Note: the PDK is modified. The flow below ran on ASAP7 with modified .lib files, in which the cells' delays, pin capacitances and power were randomly rescaled. The results are therefore not those of the original ASAP7. The other PDK files (.lef, .gds, wire RC) are unchanged.

**src/rtl/sevenseg_pkg.sv**
```systemverilog
// Shared constants and glyph table for the seven-segment decoder.
// Optional feature macro: SEVENSEG_HEX_DIGITS_EN (codes 10-15 show A,b,C,d,E,F).
// All patterns here are active-low: bit = 0 means the segment is lit.
package sevenseg_pkg;

  localparam logic [6:0] SEG_OFF = 7'h7F;
  localparam logic [6:0] SEG_ALL = 7'h00;

  // Index 15 is the leftmost entry and index 0 the rightmost entry.
`ifdef SEVENSEG_HEX_DIGITS_EN
  localparam logic [15:0][6:0] GLYPH_TABLE = {
    7'h0E, 7'h06, 7'h21, 7'h46, 7'h03, 7'h08,
    7'h10, 7'h00, 7'h78, 7'h02, 7'h12, 7'h19, 7'h30, 7'h24, 7'h79, 7'h40
  };
`else
  localparam logic [15:0][6:0] GLYPH_TABLE = {
    SEG_OFF, SEG_OFF, SEG_OFF, SEG_OFF, SEG_OFF, SEG_OFF,
    7'h10, 7'h00, 7'h78, 7'h02, 7'h12, 7'h19, 7'h30, 7'h24, 7'h79, 7'h40
  };
`endif

  // Active-low pattern for one 4-bit code; every code maps to a full glyph or blank.
  function automatic logic [6:0] glyph(input logic [3:0] d);
    return GLYPH_TABLE[d];
  endfunction

endpackage

```
**src/rtl/sevenseg_glyph_rom.sv**
```systemverilog
// Combinational code-to-segment lookup, presented in the display's polarity.
// Honours SEVENSEG_HEX_DIGITS_EN through the shared glyph table.
module sevenseg_glyph_rom
  import sevenseg_pkg::*;
#(
  parameter bit ACTIVE_LOW = 1'b1
) (
  input  logic [3:0] bcd,
  output logic [6:0] pattern
);

  // Table is stored active-low; invert for active-high displays.
  always_comb begin
    pattern = glyph(bcd);
    if (!ACTIVE_LOW) pattern = ~glyph(bcd);
  end

endmodule

```
**src/rtl/sevenseg_decoder.sv**
```systemverilog
// Registered BCD to seven-segment decoder for one HEX display.
// Priority: lamp_test, then blank, then decoded digit; one clock of latency.
// Optional feature macro: SEVENSEG_HEX_DIGITS_EN (hex glyphs for 10-15, else blank).
module sevenseg_decoder
  import sevenseg_pkg::*;
#(
  parameter bit ACTIVE_LOW = 1'b1
) (
  input  logic       clk,
  input  logic       rst,
  input  logic [3:0] bcd,
  input  logic       blank,
  input  logic       lamp_test,
  output logic [6:0] seg
);

  localparam logic [6:0] OFF_PAT = ACTIVE_LOW ? SEG_OFF : ~SEG_OFF;
  localparam logic [6:0] ALL_PAT = ACTIVE_LOW ? SEG_ALL : ~SEG_ALL;

  logic [6:0] glyph_p0;
  logic [6:0] seg_p0;
  logic [6:0] seg_p1;

  sevenseg_glyph_rom #(
    .ACTIVE_LOW(ACTIVE_LOW)
  ) u_rom (
    .bcd    (bcd),
    .pattern(glyph_p0)
  );

  // Stage p0: priority select between lamp test, blanking and the decoded glyph.
  always_comb begin
    seg_p0 = glyph_p0;
    if (lamp_test)  seg_p0 = ALL_PAT;
    else if (blank) seg_p0 = OFF_PAT;
  end

  // Stage p1: output register keeps segment lines glitch-free; reset blanks the display.
  always_ff @(posedge clk or posedge rst) begin
    if (rst) seg_p1 <= OFF_PAT;
    else     seg_p1 <= seg_p0;
  end

  assign seg = seg_p1;

endmodule

```
**config.mk**
```make
export PLATFORM = asap7
export DESIGN_NAME = sevenseg_decoder
export DESIGN_NICKNAME = d
export VERILOG_FILES = /design/src/rtl/sevenseg_pkg.sv /design/src/rtl/sevenseg_glyph_rom.sv /design/src/rtl/sevenseg_decoder.sv
export SDC_FILE = /design/constraint.sdc
export NUM_CORES = 1
export LEC_CHECK = 0
export ABC_AREA = 0
export BC_NLDM_LIB_FILES = /design/modified/asap7sc7p5t_AO_RVT_FF_nldm_211120.lib /design/modified/asap7sc7p5t_INVBUF_RVT_FF_nldm_220122.lib /design/modified/asap7sc7p5t_OA_RVT_FF_nldm_211120.lib /design/modified/asap7sc7p5t_SIMPLE_RVT_FF_nldm_211120.lib /design/modified/asap7sc7p5t_SEQ_RVT_FF_nldm_220123.lib
export BUFFER_PORTS_ARGS = -buffer_cell BUFx2_ASAP7_75t_R
export CORE_AREA = 1 1 5.1 5.3
export CORNER = BC
export CTS_CLUSTER_SIZE = 30
export DETAILED_ROUTE_END_ITERATION = 12
export DIE_AREA = 0 0 6.1 6.3
export PLACE_DENSITY_LB_ADDON = 0.1
export SKIP_CTS_REPAIR_TIMING = 1
export SLEW_MARGIN = 15
export SYNTH_ARGS = -nofsm -noshare
export SYNTH_HDL_FRONTEND = slang
export SYNTH_SLANG_ARGS = --single-unit
```
**constraint.sdc**
```tcl
# times in ps, capacitances in fF
create_clock -name clk -period 250 [get_ports clk]
set_input_delay 12.5 -clock clk [delete_from_list [all_inputs] [get_ports clk]]
set_output_delay 12.5 -clock clk [all_outputs]
set_load 0.5 [all_outputs]
```
**asap7_excerpts/config.mk**
```make
# Excerpt of asap7/config.mk
# A value set with ?= is a default, which the design's own settings replace.
export DONT_USE_CELLS          = *x1p*_ASAP7* *xp*_ASAP7*
export DONT_USE_CELLS          += SDF* ICG*
export IO_PLACER_H             ?= M4
export IO_PLACER_V             ?= M5
export PLACE_DENSITY ?= 0.60
export MIN_ROUTING_LAYER       ?= M2
export MIN_CLK_ROUTING_LAYER   ?= M4
export MAX_ROUTING_LAYER       ?= M7
```
**asap7_excerpts/tech.lef**
```lef
# Excerpt of asap7/lef/asap7_tech_1x_201209.lef
LAYER M1
  TYPE ROUTING ;
  DIRECTION VERTICAL ;
  PITCH 0.036 ;
  WIDTH 0.018 ;
END M1
LAYER M2
  TYPE ROUTING ;
  DIRECTION HORIZONTAL ;
  WIDTH 0.018 ;
  PITCH 0.045 0.036 ;
END M2
LAYER M3
  TYPE ROUTING ;
  DIRECTION VERTICAL ;
  PITCH 0.036 ;
  WIDTH 0.018 ;
END M3
LAYER M4
  TYPE ROUTING ;
  DIRECTION HORIZONTAL ;
  PITCH 0.048 ;
  WIDTH 0.024 ;
END M4
LAYER M5
  TYPE ROUTING ;
  DIRECTION VERTICAL ;
  PITCH 0.048 ;
  WIDTH 0.024 ;
END M5
LAYER M6
  TYPE ROUTING ;
  DIRECTION HORIZONTAL ;
  PITCH 0.064 ;
  WIDTH 0.032 ;
END M6
LAYER M7
  TYPE ROUTING ;
  DIRECTION VERTICAL ;
  PITCH 0.064 ;
  WIDTH 0.032 ;
  TYPE ROUTING ;
  DIRECTION VERTICAL ;
END M7
# Excerpt of asap7/lef/asap7sc7p5t_28_R_1x_220121a.lef
SITE asap7sc7p5t
  CLASS CORE ;
  SIZE 0.054 BY 0.270 ;
END asap7sc7p5t
```
**asap7_excerpts/setRC.tcl**
```tcl
# Excerpt of asap7/setRC.tcl
# kohm/um and fF/um, for estimates until the routed wires are extracted.
set_layer_rc -layer M2 -resistance 4.62311E-02 -capacitance 1.84542E-01
set_layer_rc -layer M3 -resistance 3.63251E-02 -capacitance 1.53955E-01
set_layer_rc -layer M4 -resistance 2.03083E-02 -capacitance 1.89434E-01
set_layer_rc -layer M5 -resistance 1.93005E-02 -capacitance 1.71593E-01
set_layer_rc -layer M6 -resistance 1.18619E-02 -capacitance 1.76146E-01
set_layer_rc -layer M7 -resistance 1.25311E-02 -capacitance 1.47030E-01
set_wire_rc -signal -resistance 3.23151E-02 -capacitance 1.73323E-01
set_wire_rc -clock -resistance 5.13971E-02 -capacitance 1.44549E-01
```
**asap7_excerpts/modified/cells.lib**
```liberty
/* modified .lib (not the original values) */
/* Excerpt of the modified library that the flow read. Cells: for some kinds of gate, the type with
   the most total area after synthesis of the first run. It also covers part of the worst setup path
   after layout of the first run. Delay tables are given for some arcs of that path, cut to the rows
   and columns near its slews and loads. Further tables are examples, with their first few index
   points only. Units and nominal conditions, the same in each file, are given once. Everything else
   is left out. */
/* /design/modified/asap7sc7p5t_AO_RVT_FF_nldm_211120.lib (modified) */
library (asap7sc7p5t_AO_RVT_FF_nldm_211120) {
  delay_model : table_lookup;
  capacitive_load_unit (1,ff);
  leakage_power_unit : "1pW";
  time_unit : "1ps";
  voltage_unit : "1V";
  input_threshold_pct_fall : 50;
  input_threshold_pct_rise : 50;
  nom_voltage : 0.77;
  output_threshold_pct_fall : 50;
  output_threshold_pct_rise : 50;
  slew_lower_threshold_pct_fall : 10;
  slew_lower_threshold_pct_rise : 10;
  slew_upper_threshold_pct_fall : 90;
  slew_upper_threshold_pct_rise : 90;
  lu_table_template (delay_template_7x7_x1) {
    variable_1 : input_net_transition;
    variable_2 : total_output_net_capacitance;
  }
  power_lut_template (power_template_7x7_x1) {
    variable_1 : input_transition_time;
    variable_2 : total_output_net_capacitance;
  }
  cell (AO21x1_ASAP7_75t_R) {
    area : 0.08748;
    leakage_power () {
      value : 80.3748;
    }
    pin (Y) {
      direction : output;
      function : "(A1 * A2) + (B)";
      max_capacitance : 46.08;
      timing () {
        related_pin : "A1";
        timing_sense : positive_unate;
        timing_type : combinational;
        cell_rise (delay_template_7x7_x1) {
          index_1 ("5, 10");
          index_2 ("0.72, 1.44");
          values ( \
            "14.3974, 17.0535", \
            "15.4226, 18.0829" \
          );
        }
      }
      internal_power () {
        related_pin : "B";
        when : "(!A1 * !A2)";
        rise_power (power_template_7x7_x1) {
          index_1 ("5, 10");
          index_2 ("0.72, 1.44");
          values ( \
            "0.145739, 0.152595", \
            "0.138741, 0.144383" \
          );
        }
      }
    }
    pin (A1) {
      direction : input;
      capacitance : 0.570407;
      rise_capacitance : 0.570407;
      fall_capacitance : 0.562669;
    }
    pin (A2) {
      direction : input;
      capacitance : 0.583439;
      rise_capacitance : 0.583439;
      fall_capacitance : 0.583281;
    }
    pin (B) {
      direction : input;
      capacitance : 0.583706;
      rise_capacitance : 0.576673;
      fall_capacitance : 0.583706;
    }
  }
}
/* /design/modified/asap7sc7p5t_INVBUF_RVT_FF_nldm_220122.lib (modified) */
library (asap7sc7p5t_INVBUF_RVT_FF_nldm_211120) {
  lu_table_template (delay_template_7x7_x1) {
    variable_1 : input_net_transition;
    variable_2 : total_output_net_capacitance;
  }
  cell (BUFx2_ASAP7_75t_R) {
    area : 0.0729;
    pin (Y) {
      direction : output;
      function : "A";
      max_capacitance : 92.16;
      timing () {
        related_pin : "A";
        timing_sense : positive_unate;
        timing_type : combinational;
        cell_rise (delay_template_7x7_x1) {
          index_1 ("10, 20");
          index_2 ("1.44, 2.88");
          values ( \
            "19.1188, 22.1869", \
            "22.7532, 25.8023" \
          );
        }
      }
    }
    pin (A) {
      direction : input;
      capacitance : 0.721303;
      rise_capacitance : 0.721303;
      fall_capacitance : 0.720883;
    }
  }
  cell (BUFx6f_ASAP7_75t_R) {
    area : 0.1458;
    leakage_power () {
      value : 263.539;
    }
    pin (Y) {
      direction : output;
      function : "A";
      max_capacitance : 184.32;
    }
    pin (A) {
      direction : input;
      capacitance : 1.66645;
      rise_capacitance : 1.66645;
      fall_capacitance : 1.66203;
    }
  }
  cell (INVx1_ASAP7_75t_R) {
    area : 0.04374;
    leakage_power () {
      value : 27.7238;
    }
    pin (Y) {
      direction : output;
      function : "!A";
      max_capacitance : 46.08;
      timing () {
        related_pin : "A";
        timing_sense : negative_unate;
        timing_type : combinational;
        cell_rise (delay_template_7x7_x1) {
          index_1 ("10, 20");
          index_2 ("0.72, 1.44");
          values ( \
            "7.20825, 9.56193", \
            "9.46811, 12.5945" \
          );
        }
      }
    }
    pin (A) {
      direction : input;
      capacitance : 0.724739;
      rise_capacitance : 0.724699;
      fall_capacitance : 0.724739;
    }
  }
}
/* /design/modified/asap7sc7p5t_OA_RVT_FF_nldm_211120.lib (modified) */
library (asap7sc7p5t_OA_RVT_FF_nldm_211120) {
  lu_table_template (delay_template_7x7_x1) {
    variable_1 : input_net_transition;
    variable_2 : total_output_net_capacitance;
  }
  power_lut_template (power_template_7x7_x1) {
    variable_1 : input_transition_time;
    variable_2 : total_output_net_capacitance;
  }
  cell (OA21x2_ASAP7_75t_R) {
    area : 0.10206;
    leakage_power () {
      value : 163.382;
    }
    pin (Y) {
      direction : output;
      function : "(A1 * B) + (A2 * B)";
      max_capacitance : 92.16;
      timing () {
        related_pin : "A1";
        timing_sense : positive_unate;
        timing_type : combinational;
        cell_rise (delay_template_7x7_x1) {
          index_1 ("5, 10");
          index_2 ("1.44, 2.88, 5.76");
          values ( \
            "19.0939, 22.1833, 27.4751", \
            "20.8781, 23.9682, 29.2559" \
          );
        }
      }
      internal_power () {
        related_pin : "B";
        when : "(!A1 * A2)";
        rise_power (power_template_7x7_x1) {
          index_1 ("5, 10, 20");
          index_2 ("1.44, 2.88");
          values ( \
            "0.267531, 0.279912", \
            "0.260261, 0.27182", \
            "0.254401, 0.262673" \
          );
        }
      }
    }
    pin (A1) {
      direction : input;
      capacitance : 0.556521;
      rise_capacitance : 0.549108;
      fall_capacitance : 0.556521;
    }
    pin (A2) {
      direction : input;
      capacitance : 0.583641;
      rise_capacitance : 0.583641;
      fall_capacitance : 0.583579;
    }
    pin (B) {
      direction : input;
      capacitance : 0.572689;
      rise_capacitance : 0.572689;
      fall_capacitance : 0.566327;
    }
  }
}
/* /design/modified/asap7sc7p5t_SIMPLE_RVT_FF_nldm_211120.lib (modified) */
library (asap7sc7p5t_SIMPLE_RVT_FF_nldm_250407) {
  lu_table_template (delay_template_7x7) {
    variable_1 : input_net_transition;
    variable_2 : total_output_net_capacitance;
  }
  cell (AND2x2_ASAP7_75t_R) {
    area : 0.08748;
    cell_leakage_power : 77.6811;
    leakage_power () {
      value : 77.6811;
    }
    pin (Y) {
      direction : output;
      function : "(A * B)";
      max_capacitance : 92.16;
      timing () {
        related_pin : "A";
        timing_sense : positive_unate;
        timing_type : combinational;
        cell_rise (delay_template_7x7) {
          index_1 ("5, 10, 20");
          index_2 ("1.44, 2.88");
          values ( \
            "23.7489, 27.8154", \
            "25.334, 29.3967", \
            "28.1631, 32.2472" \
          );
        }
      }
    }
    pin (A) {
      direction : input;
      capacitance : 0.610769;
      rise_capacitance : 0.610769;
      fall_capacitance : 0.598575;
    }
    pin (B) {
      direction : input;
      capacitance : 0.623172;
      rise_capacitance : 0.62223;
      fall_capacitance : 0.623172;
    }
  }
  cell (NOR2x1_ASAP7_75t_R) {
    area : 0.08748;
    cell_leakage_power : 45.8729;
    leakage_power () {
      value : 45.8729;
    }
    pin (Y) {
      direction : output;
      function : "(!A * !B)";
      max_capacitance : 46.08;
      timing () {
        related_pin : "A";
        timing_sense : negative_unate;
        timing_type : combinational;
        cell_rise (delay_template_7x7) {
          index_1 ("5, 10, 20");
          index_2 ("0.72, 1.44");
          values ( \
            "8.03138, 10.2675", \
            "9.47399, 11.7814", \
            "11.3325, 14.0836" \
          );
        }
      }
    }
    pin (A) {
      direction : input;
      capacitance : 1.41627;
      rise_capacitance : 1.36858;
      fall_capacitance : 1.41627;
    }
    pin (B) {
      direction : input;
      capacitance : 1.43545;
      rise_capacitance : 1.43545;
      fall_capacitance : 1.4329;
    }
  }
  cell (OR4x1_ASAP7_75t_R) {
    area : 0.10206;
    cell_leakage_power : 51.9005;
    leakage_power () {
      value : 51.9005;
    }
    pin (Y) {
      direction : output;
      function : "(A) + (B) + (C) + (D)";
      max_capacitance : 46.08;
      timing () {
        related_pin : "A";
        timing_sense : positive_unate;
        timing_type : combinational;
        cell_rise (delay_template_7x7) {
          index_1 ("5, 10");
          index_2 ("0.72, 1.44, 2.88");
          values ( \
            "14.4995, 17.4933, 23.1078", \
            "16.5712, 19.5686, 25.1996" \
          );
        }
      }
    }
    pin (A) {
      direction : input;
      capacitance : 0.689777;
      rise_capacitance : 0.689777;
      fall_capacitance : 0.688149;
    }
    pin (B) {
      direction : input;
      capacitance : 0.644327;
      rise_capacitance : 0.632251;
      fall_capacitance : 0.644327;
    }
    pin (C) {
      direction : input;
      capacitance : 0.642951;
      rise_capacitance : 0.629649;
      fall_capacitance : 0.642951;
    }
    pin (D) {
      direction : input;
      capacitance : 0.661965;
      rise_capacitance : 0.647504;
      fall_capacitance : 0.661965;
    }
  }
  cell (TIEHIx1_ASAP7_75t_R) {
    area : 0.04374;
    cell_leakage_power : 1.03782;
    leakage_power () {
      value : 1.03782;
    }
    pin (H) {
      direction : output;
      function : "1";
    }
  }
  cell (XOR2x2_ASAP7_75t_R) {
    area : 0.16038;
    cell_leakage_power : 107.25;
    leakage_power () {
      value : 107.25;
    }
    pin (Y) {
      direction : output;
      function : "(A * !B) + (!A * B)";
      max_capacitance : 92.16;
      timing () {
        related_pin : "A";
        timing_sense : non_unate;
        timing_type : combinational;
        cell_rise (delay_template_7x7) {
          index_1 ("5, 10, 20");
          index_2 ("1.44, 2.88, 5.76");
          values ( \
            "24.175, 26.8806, 31.4864", \
            "25.7107, 28.4206, 33.0254", \
            "28.3813, 31.0935, 35.7012" \
          );
        }
      }
    }
    pin (A) {
      direction : input;
      capacitance : 0.965951;
      rise_capacitance : 0.891157;
      fall_capacitance : 0.965951;
    }
    pin (B) {
      direction : input;
      capacitance : 1.04929;
      rise_capacitance : 1.04929;
      fall_capacitance : 1.04294;
    }
  }
}
/* /design/modified/asap7sc7p5t_SEQ_RVT_FF_nldm_220123.lib (modified) */
library (asap7sc7p5t_SEQ_RVT_FF_nldm_220123) {
  lu_table_template (delay_template_7x7) {
    variable_1 : input_net_transition;
    variable_2 : total_output_net_capacitance;
  }
  power_lut_template (passive_power_template_7x1) {
    variable_1 : input_transition_time;
  }
  cell (DFFASRHQNx1_ASAP7_75t_R) {
    area : 0.37908;
    leakage_power () {
      value : 217.365;
    }
    pin (QN) {
      direction : output;
      function : "IQN";
      max_capacitance : 46.08;
      timing () {
        related_pin : "CLK";
        timing_sense : non_unate;
        timing_type : rising_edge;
        cell_fall (delay_template_7x7) {
          index_1 ("10, 20");
          index_2 ("0.72, 1.44");
          values ( \
            "48.3293, 53.3119", \
            "51.8881, 56.8629" \
          );
        }
      }
    }
    pin (CLK) {
      direction : input;
      capacitance : 0.4629;
      rise_capacitance : 0.4629;
      fall_capacitance : 0.462721;
      internal_power () {
        when : "(!D * !RESETN * !SETN * !QN)";
        rise_power (passive_power_template_7x1) {
          index_1 ("5, 10, 20");
          values ( \
            "0.54189, 0.534049, 0.526455" \
          );
        }
      }
    }
    pin (D) {
      direction : input;
      capacitance : 0.573555;
      rise_capacitance : 0.573555;
      fall_capacitance : 0.57087;
    }
    pin (RESETN) {
      direction : input;
      capacitance : 0.738676;
      rise_capacitance : 0.738676;
      fall_capacitance : 0.736279;
    }
    pin (SETN) {
      direction : input;
      capacitance : 1.0713;
      rise_capacitance : 1.06914;
      fall_capacitance : 1.0713;
    }
    ff (IQN,IQNN) {
      clear : "!SETN";
      clocked_on : "CLK";
      next_state : "!D";
      preset : "!RESETN";
    }
  }
}
```
Results with the modified .lib:
Word level (Yosys, flattened, before mapping)
Memory sizes are Yosys's and may differ from the RTL's.
Index checks and enable logic that the tools add are counted.
{ "totals": {"regBits": 7, "latchBits": 0, "mem_bits_rw": 0, "mem_bits_ro": 112, "word_cells": 6, "mem_count": 1} }
{ "op_classes": {"n_addsub": 0, "n_mul": 0, "n_div": 0, "order_cmp": 1, "eq_ne": 0, "n_shift": 0, "mux": 3, "bitwise": 0, "reduce_logical": 0} }
{ "memory_table": {"columns": ["memory", "depth", "width", "rd", "rd_ports_with_merged_regs", "write_ports", "line_no", "text"], "rows": [
  ["(no name shown)", 16, 7, 1, 0, 0, "sevenseg_pkg.sv:24", "return GLYPH_TABLE[d];"]
]} }
{ "ops": {"columns": ["cell", "n"], "rows": [
  ["$mux 7", 3],
  ["$lt 4x5->1 const B", 1]
]} }

Longest topological paths before layout
Gate-level depths: netlist of the first run.
{ "depth": {"depth_word": 4, "mapped_depth": 5} }

By module
Synthesis of the first run repeated with hierarchy kept, for this count alone.
{ "unflattened": {"cells_unflattened": 48, "area_unflattened_um2": 5.919} }
{ "modules_own_cells": {"columns": ["mod", "n_inst", "cells_each", "area_per_inst_um2"], "rows": [
  ["sevenseg_decoder", 1, 24, 3.835],
  ["sevenseg_glyph_rom", 1, 24, 2.085]
]} }

Worst setup path after synthesis of the first run
OpenSTA, ideal clock, no wires.
{ "synth_timing": {"kind": "input to register", "startpoint": "input port bcd[0]", "endpoint": "register seg_p1[3], in the netlist seg[3]", "setup_ps": 7.1, "arrival_ps": 134.0, "required_time_ps": 242.9, "slack_ps": 108.9, "cell_stages": 5, "cell_sequence": "BUFx6f AO21x1 AND2x2 OR4x1 AND2x4"} }
{ "synth_via": {"elab_chain_cells": 4} }
{ "synth_rtl": {"columns": ["element", "line_no", "text"], "rows": [
  ["from (decl)", "sevenseg_decoder.sv:11", "input logic [3:0] bcd,"],
  ["$mem_v2 16x7", null, null],
  ["$mux 7 (not written as such)", "sevenseg_pkg.sv:24", null],
  ["$mux 7", "sevenseg_decoder.sv:35", "else if (blank) seg_p0 = OFF_PAT;"],
  ["$mux 7", "sevenseg_decoder.sv:34", "if (lamp_test) seg_p0 = ALL_PAT;"],
  ["via seg_p0[3]", "sevenseg_decoder.sv:21", "logic [6:0] seg_p0;"],
  ["to (signal assigned)", "sevenseg_decoder.sv:41", "else seg_p1 <= seg_p0;"],
  ["to (decl)", "sevenseg_decoder.sv:22", "logic [6:0] seg_p1;"]
]} }
The timed path passes the listed nets, and every way through them passes these cells. The select of a mux whose other input is x is not followed.

Final worst setup path of the first run
{ "layout_timing": {"startpoint": "register seg_p1[6], in the netlist seg[6]", "endpoint": "output port seg[6]"} }
{ "layout_lines": {"columns": ["element", "line_no", "text"], "rows": [
  ["to (decl)", "sevenseg_decoder.sv:14", "output logic [6:0] seg"]
]} }
No word-level cell between the ends.

The excerpt's cells in the synthesized netlist of the first run
{ "synth_cell_usage": {"columns": ["lib_cell", "n", "total_area_um2"], "rows": [
  ["DFFASRHQNx1", 7, 2.654],
  ["OA21x2", 9, 0.919],
  ["AO21x1", 9, 0.787],
  ["INVx1", 13, 0.569],
  ["BUFx6f", 2, 0.292],
  ["NOR2x1", 3, 0.262],
  ["AND2x2", 2, 0.175],
  ["XOR2x2", 1, 0.160],
  ["OR4x1", 1, 0.102],
  ["TIEHIx1", 1, 0.044],
  ["types not in the excerpt (4)", 4, 0.525],
  ["all cells", 52, 6.488]
]} }

Cell delays on the worst setup path of the routed design of the first run
With extracted wires. A load is pins plus wire; the timer also models wire resistance, so a delay can differ from the table's value at that load.
{ "layout_path_start": {"kind": "register to output", "launch_clk_at_ps": 37.7} }
{ "layout_arcs": {"columns": ["lib_cell", "pins", "edge_in_out", "wire_delay_in_ps", "input_slew_ps", "fanout", "load_cap_fF", "cell_delay_ps"], "rows": [
  ["DFFASRHQNx1", "CLK -> QN", "rise -> fall", 0.0, 13.6, 1, 0.90, 50.9],
  ["INVx1", "A -> Y", "fall -> rise", 0.1, 19.5, 1, 0.73, 9.4],
  ["BUFx2", "A -> Y", "rise -> rise", 0.0, 10.8, 1, 0.59, 17.6]
]} }
{ "layout_capture": {"arrival_ps": 115.7, "required_time_ps": 237.5, "slack_ps": 121.8} }

Results with the modified .lib:
==> metrics.csv, run 1 <==
metric,value,unit
clk slew on worst S/H paths,14,ps
Final ANT Viol Nets,0,
hold crit path type,input port to flip-flop,
largest cells by area after synthesis,"DFFASRHQNx1, OA21x2, AO21x1",
setup violators final,0,
CP arrival,116,ps
"Seq/Total Area, Yosys",40.9,%
most frequent cell after synthesis,INVx1,
via count,464,
Die H,6.30,µm
Synth-to-Final Area Change,36.6,%
final worst setup slack,122,ps
pre-CTS setup slack,91.1,ps
slew margin rel.,82.6,%
Mapped Area,6.49,µm²
nets,86,
vias per cell,4.34,
Max Cap Viol,0,
DP Area,8.35,µm²
cts bufs inserted,3,
number of global-route vias before repair,421,
H-tree depth,1,
Final Instance Area,8.86,µm²
"top cells by count, synth","INVx1, AO21x1, OA21x2",
crit path time final,128,ps
XOR/XNOR Fraction of Synth Area,2.47,%
share of layout cells above drive strength 1,45.5,%
wire length of the first global-routing pass,163,µm
CTS sink cnt,7,
Overall Global Routing Usage,3.38,%
period utilization,51.3,%
core area,16.4,µm²
data required time of the critical path,238,ps
RSZ-0062 raised after global routing,no,
simple-gate portion of the synthesized area,13.3,%
synth unique cells,14,
I/O pin count,15,
initial drt markers,12,
WL final,88,µm
Max Slew Vio Count,0,
Root Buffer Master,BUFx2,
max FFs per register,7,
Die W,6.10,µm
outcome,completed,
#FFs+latches synth,7,
P_leak,3.97,nW
Ys Warns,1,
Diodes inserted,0,
CTS tree,done,
largest net degree at the start of global routing,11,
Final Wtd Congestion,0.471,
Final Hold Fails,0,
CTS max path bufs,2,
Startpoint Class,flip-flop,
CP Class,flip-flop to output pin,
main combinational cell family by area after synthesis,compound AO/OA/AOI/OAI gates,
WL/cell,0.822,µm
critical path endpoint category,output pin,
fraction of registers with async set/reset,100,%
Compound-Gate Fraction of Synth Area,29.4,%
fmax,7.80,GHz
worst-margin pin slew,55.8,ps
Pwr Total,0.000126,W
Cell Rows,15,
Hold Slack,0.681,ps
DP HPWL,76.9,µm
maximum vdd drop,3.14,mV
global route total overflow,0,
Die ar.,38.4,µm²
pwr/cell area,14200,nW/µm²
Starting Density,39.6,%
area share of the largest cell type after synthesis,40.9,%
post-synthesis cell count,52,
Remaining DRCs,0,
adder-cell share of the synthesized area,0,%
Most used DFF post-synth,DFFASRHQNx1,
maximum fanout along the worst path,1,
TNS Setup,0,ps
Synth area leader,DFFASRHQNx1,
Port-buffer cells,14,
post-synthesis area per instance,0.125,µm²
First-pass DRT Iterations,2,
[layout make-up]
class	count	area, µm²
tie cells	7	0.306
flip-flops and latches	7	2.65
repair buffers	17	1.24
inverters	13	0.569
clock buffers	4	0.292
fillers	104	7.54
multi-input cells	29	2.93
well taps	30	0.875
[logic make-up after synthesis]
logic type | count (synthesis)
other cells | 1
simple gates | 9
compound gates | 19
buf+inv | 15
xor+xnor | 1
flops | 7
[worst paths after layout]
| check | start | end | slack, ps | depth (start not counted) |
|---|---|---|---|---|
| worst max-delay path | seg[6] | seg[6] | 122 | 2 |
| worst min-delay path | lamp_test | seg[6] | 0.7 | 3 |
| max in group asynchronous | rst | seg[0] | 213 | 3 |
| min in group asynchronous | rst | seg[6] | 4 | 3 |
[layer usage]
layer | global-route usage [%] | vias up | wire, µm
M1 | - | 206 | -
M4 | 1.61 | 8 | 12
M3 | 6.10 | 20 | 40
M7 | 0 | - | 0
M6 | 0 | 0 | 0
M2 | 5.50 | 230 | 26
M5 | 3.59 | 0 | 9
[stage by stage]
stage | util (%) | instances
floorplan | - | 58
global placement | 50.9 | 100
detailed placement | 50.9 | 100
CTS | 52.7 | 104
global route | 54.0 | 107
finish | 54.0 | 107
[report_power, final]
group | switching, W | leakage, nW | internal (W)
clock network | 0.0000147 | 0.176 | 0.0000209
logic | 0.0000129 | 2.87 | 0.0000181
registers | 0.000000911 | 0.923 | 0.0000580
[critical path, stage by stage (launching register included)]
cell,delay (ps)
DFFASRHQNx1,51
INVx1,9
BUFx2,18
[cells in the final DEF, fill, tap and decap left out]
master        n
BUFx2        21
INVx1        13
AO21x1        9
OA21x2        9
DFFASRHQNx1   7
TIEHIx1       7
NOR2x1        3
AND2x2        2
OR2x2         1
AND3x1        1
OR4x1         1
AND2x4        1
XOR2x2        1
AOI221x1      1
(Power assumes the default switching activity.)
==> inputs of run 2 (changes only) <==
Clock period 250 ps to 130 ps, I/O delays scaled along.
Results with the modified .lib:
==> metrics.csv, run 2 (synthesis gave the netlist of run 1 again) <==
metric,value,unit
global route total overflow,0,
pre-CTS setup slack,-18.6,ps
number of global-route vias before repair,463,
Die H,6.30,µm
CTS max path bufs,2,
TNS Setup,0,ps
final worst setup slack,6.27,ps
DP HPWL,87.9,µm
P_leak,4.50,nW
Die ar.,38.4,µm²
via count,513,
Switch Pwr,0.0000581,W
Critical Path Max Stage Delay,52,ps
CP Depth,2,
critical path endpoint category,output pin,
core area,16.4,µm²
outcome,completed,
clk slew on worst S/H paths,14,ps
initial drt markers,3,
vias per cell,4.42,
clock share of power,27.5,%
largest net degree at the start of global routing,9,
hold crit path type,input port to flip-flop,
CP Class,flip-flop to output pin,
"commonest cells after routing, fill and taps aside","BUFx2, INVx1, AO21x1, OA21x2",
WL final,110,µm
Final Instance Area,9.61,µm²
setup violators final,0,
Remaining DRCs,0,
Worst Min Path Start,blank,
wire length of the first global-routing pass,180,µm
CTS tree,done,
Combinational Power Share,27.2,%
CTS sink cnt,7,
fin util,58.6,%
Sequential Power Share,45.2,%
nets,95,
Worst Setup SP,seg[6],
Overall Global Routing Usage,3.72,%
Root Buffer Master,BUFx2,
fmax,8.08,GHz
Port-buffer cells,14,
Net Sw Frac,23.2,%
Final Hold Fails,0,
worst-path cell chain,INVx1 -> BUFx2,
Starting Density,39.6,%
I/O pin count,15,
share of layout cells above drive strength 1,51.2,%
max FFs per register,7,
Startpoint Class,flip-flop,
DP Area,8.88,µm²
cts bufs inserted,3,
Internal Pwr Total,0.000192,W
RSZ-0062 raised after global routing,no,
slowest CP cell,DFFASRHQNx1,
maximum fanout along the worst path,1,
Die W,6.10,µm
fillers,120,
WL/cell,0.948,µm
pwr/cell area,26100,nW/µm²
cell count after placement,106,
slew margin rel.,82.6,%
Cell Rows,15,
Critical Path End,seg[6],
data required time of the critical path,124,ps
First-pass DRT Iterations,2,
H-tree depth,1,
Final Non-Filler Cells,116,
top cell family by delay on the critical path,flip-flops,
worst-margin pin slew,55.8,ps
Final ANT Viol Nets,0,
Max Cap Viol,0,
"most common cell after layout, fill and taps aside",BUFx2,
CP arrival,117,ps
Max Slew Vio Count,0,
maximum vdd drop,5.68,mV
Final Wtd Congestion,0.471,
period utilization,95.2,%
Buf/Inv on CP,2,
Synth-to-Final Area Change,48.1,%
crit path time final,124,ps
Diodes inserted,0,
## run 2: final cells by class
cell class / count / area (µm²) / share of cell area [%]
tie cells: 7 / 0.306 / 3.19
well taps: 30 / 0.875 / 9.10
repair buffers: 26 / 1.98 / 20.6
flip-flops and latches: 7 / 2.65 / 27.6
clock buffers: 4 / 0.292 / 3.03
inverters: 13 / 0.569 / 5.92
multi-input cells: 29 / 2.93 / 30.5
## run 2: power by group through the flow
| stage | clock network (W) | registers (W) | logic [W] |
|---|---|---|---|
| 2_1_floorplan | 0 | 0.000115 | 0.0000454 |
| 3_3_place_gp | 0 | 0.000115 | 0.0000639 |
| 3_5_place_dp | 0 | 0.000116 | 0.0000641 |
| 4_1_cts | 0.0000697 | 0.000113 | 0.0000642 |
| 5_1_grt | 0.0000743 | 0.000114 | 0.0000716 |
| 6_report | 0.0000690 | 0.000113 | 0.0000683 |
## run 2: layer usage
metal	global-route usage, %	vias to the layer above	wire, µm
M3	6.59	17	58
M2	6.23	268	32
M5	3.16	0	5
M4	2.64	4	14
M7	0	-	0
M6	0	0	0
M1	-	224	-
## run 2: metrics by stage
stage	hold WS, ps	total power, W
floorplan	0.584	0.000161
global placement	20.0	0.000179
detailed placement	20.1	0.000180
CTS	-22.1	0.000247
global route	10.8	0.000259
finish	12.5	0.000251
## run 2: worst min-delay path by stage
stage          endpoint  slack, ps  depth (start not counted)
2_1_floorplan    seg[6]        0.6                          1
3_3_place_gp     seg[6]         20                          2
3_5_place_dp     seg[6]         20                          2
4_1_cts          seg[6]        -22                          2
5_1_grt          seg[0]         11                          3
6_report         seg[0]         12                          3
==> inputs of run 3 (changes only) <==
Settings changed: CELL_PAD_IN_SITES_DETAIL_PLACEMENT set to 1, CELL_PAD_IN_SITES_GLOBAL_PLACEMENT set to 1, CORE_AREA 1 1 5.1 5.3 to not set, CORE_UTILIZATION set to 37, DIE_AREA 0 0 6.1 6.3 to not set, SETUP_SLACK_MARGIN set to 2.0, TNS_END_PERCENT set to 100.
Results with the modified .lib:
==> metrics.csv, run 3 (synthesis gave the netlist of run 1 again) <==
metric,value,unit
CP arrival,116,ps
Max Cap Viol,0,
I/O pin count,15,
Root Buffer Master,BUFx2,
setup violators final,0,
clk slew on worst S/H paths,14,ps
Diodes inserted,0,
data required time of the critical path,124,ps
RSZ-0062 raised after global routing,yes,
Die ar.,38.3,µm²
cell count after placement,105,
pwr/cell area,26300,nW/µm²
via count,493,
period utilization,93.9,%
WL/cell,0.965,µm
share of layout cells above drive strength 1,50.0,%
Synth-to-Final Area Change,45.8,%
fmax,8.19,GHz
CTS tree,done,
M3 WL post-DR,56,µm
WL final,110,µm
TNS Setup,0,ps
outcome,completed,
fillers,145,
Die W,6.19,µm
initial drt markers,5,
Top Layer Used,M5,
pre-CTS setup slack,-20.1,ps
Final Hold Fails,0,
worst-path cell chain,INVx1 -> BUFx3,
slowest CP cell,DFFASRHQNx1,
final worst setup slack,7.89,ps
DP HPWL,94.3,µm
Pwr Total,0.000249,W
Hold Slack,11.3,ps
M4 wire len,13,µm
Overall Global Routing Usage,4.20,%
worst-margin pin slew,56.2,ps
CP Class,flip-flop to output pin,
Startpoint Class,flip-flop,
Buf/Inv on CP,2,
Port-buffer cells,14,
"commonest cells after routing, fill and taps aside","BUFx2, INVx1, AO21x1, OA21x2",
largest net degree at the start of global routing,11,
Remaining DRCs,0,
Final Wtd Congestion,0.475,
H-tree depth,1,
top cell family by delay on the critical path,flip-flops,
global route total overflow,0,
Cell Rows,15,
nets,93,
number of global-route vias before repair,523,
hold crit path type,input port to flip-flop,
CTS sink cnt,7,
slew margin rel.,82.4,%
Max Slew Vio Count,0,
vias per cell,4.32,
Final Non-Filler Cells,114,
wire length of the first global-routing pass,198,µm
First-pass DRT Iterations,2,
Final ANT Viol Nets,0,
core area,16.8,µm²
Starting Density,38.5,%
critical path endpoint category,output pin,
Critical Path Max Stage Delay,51,ps
maximum vdd drop,5.82,mV
cts bufs inserted,3,
crit path time final,122,ps
M2 Wirelength,32,µm
P_leak,4.41,nW
"most common cell after layout, fill and taps aside",BUFx2,
maximum fanout along the worst path,1,
max FFs per register,7,
CTS max path bufs,2,
Die H,6.19,µm
-- run 3: cell count changes in the layout (fill, tap and decap cells not counted) --
cell   change
BUFx2      -2
-- run 3: through the flow --
| stage | util [%] | instance area, µm² |
|---|---|---|
| floorplan | - | 6.87 |
| global placement | 52.2 | 8.79 |
| detailed placement | 52.2 | 8.79 |
| CTS | 53.9 | 9.08 |
| global route | 56.2 | 9.46 |
| finish | 56.2 | 9.46 |
-- run 3: area by class of cell --
type                            instances  area [µm²]  area share (%)
Clock buffer                            4       0.292            3.08
Sequential cell                         7        2.65            28.0
Tie cell                                7       0.306            3.24
Tap cell                               30       0.875            9.24
Inverter                               13       0.569            6.01
Multi-Input combinational cell         29        2.93            31.0
Timing Repair Buffer                   24        1.84            19.4
-- run 3: final timing paths --
kind                         from  endpoint  depth (start not counted)
worst max-delay path       seg[1]    seg[1]                          2
worst min-delay path        blank    seg[1]                          3
max in group asynchronous     rst    seg[2]                          4
min in group asynchronous     rst    seg[6]                          4
-- run 3: report_power, final --
group	internal, W	switching (W)	total, W
registers	0.000111	0.00000181	0.000113
clock network	0.0000401	0.0000289	0.0000690
logic	0.0000397	0.0000268	0.0000665
total	0.000191	0.0000575	0.000249
-- run 3: worst min-delay path, stage by stage --
cell    delay [ps]
BUFx2           14
BUFx2           22
OA21x2          22
-- run 3: routing by layer --
metal,up-vias,GRT usage (%)
M2,249,7.06
M5,0,2.76
M3,18,8.74
M7,-,0
M4,6,2.11
M6,0,0
M1,220,-
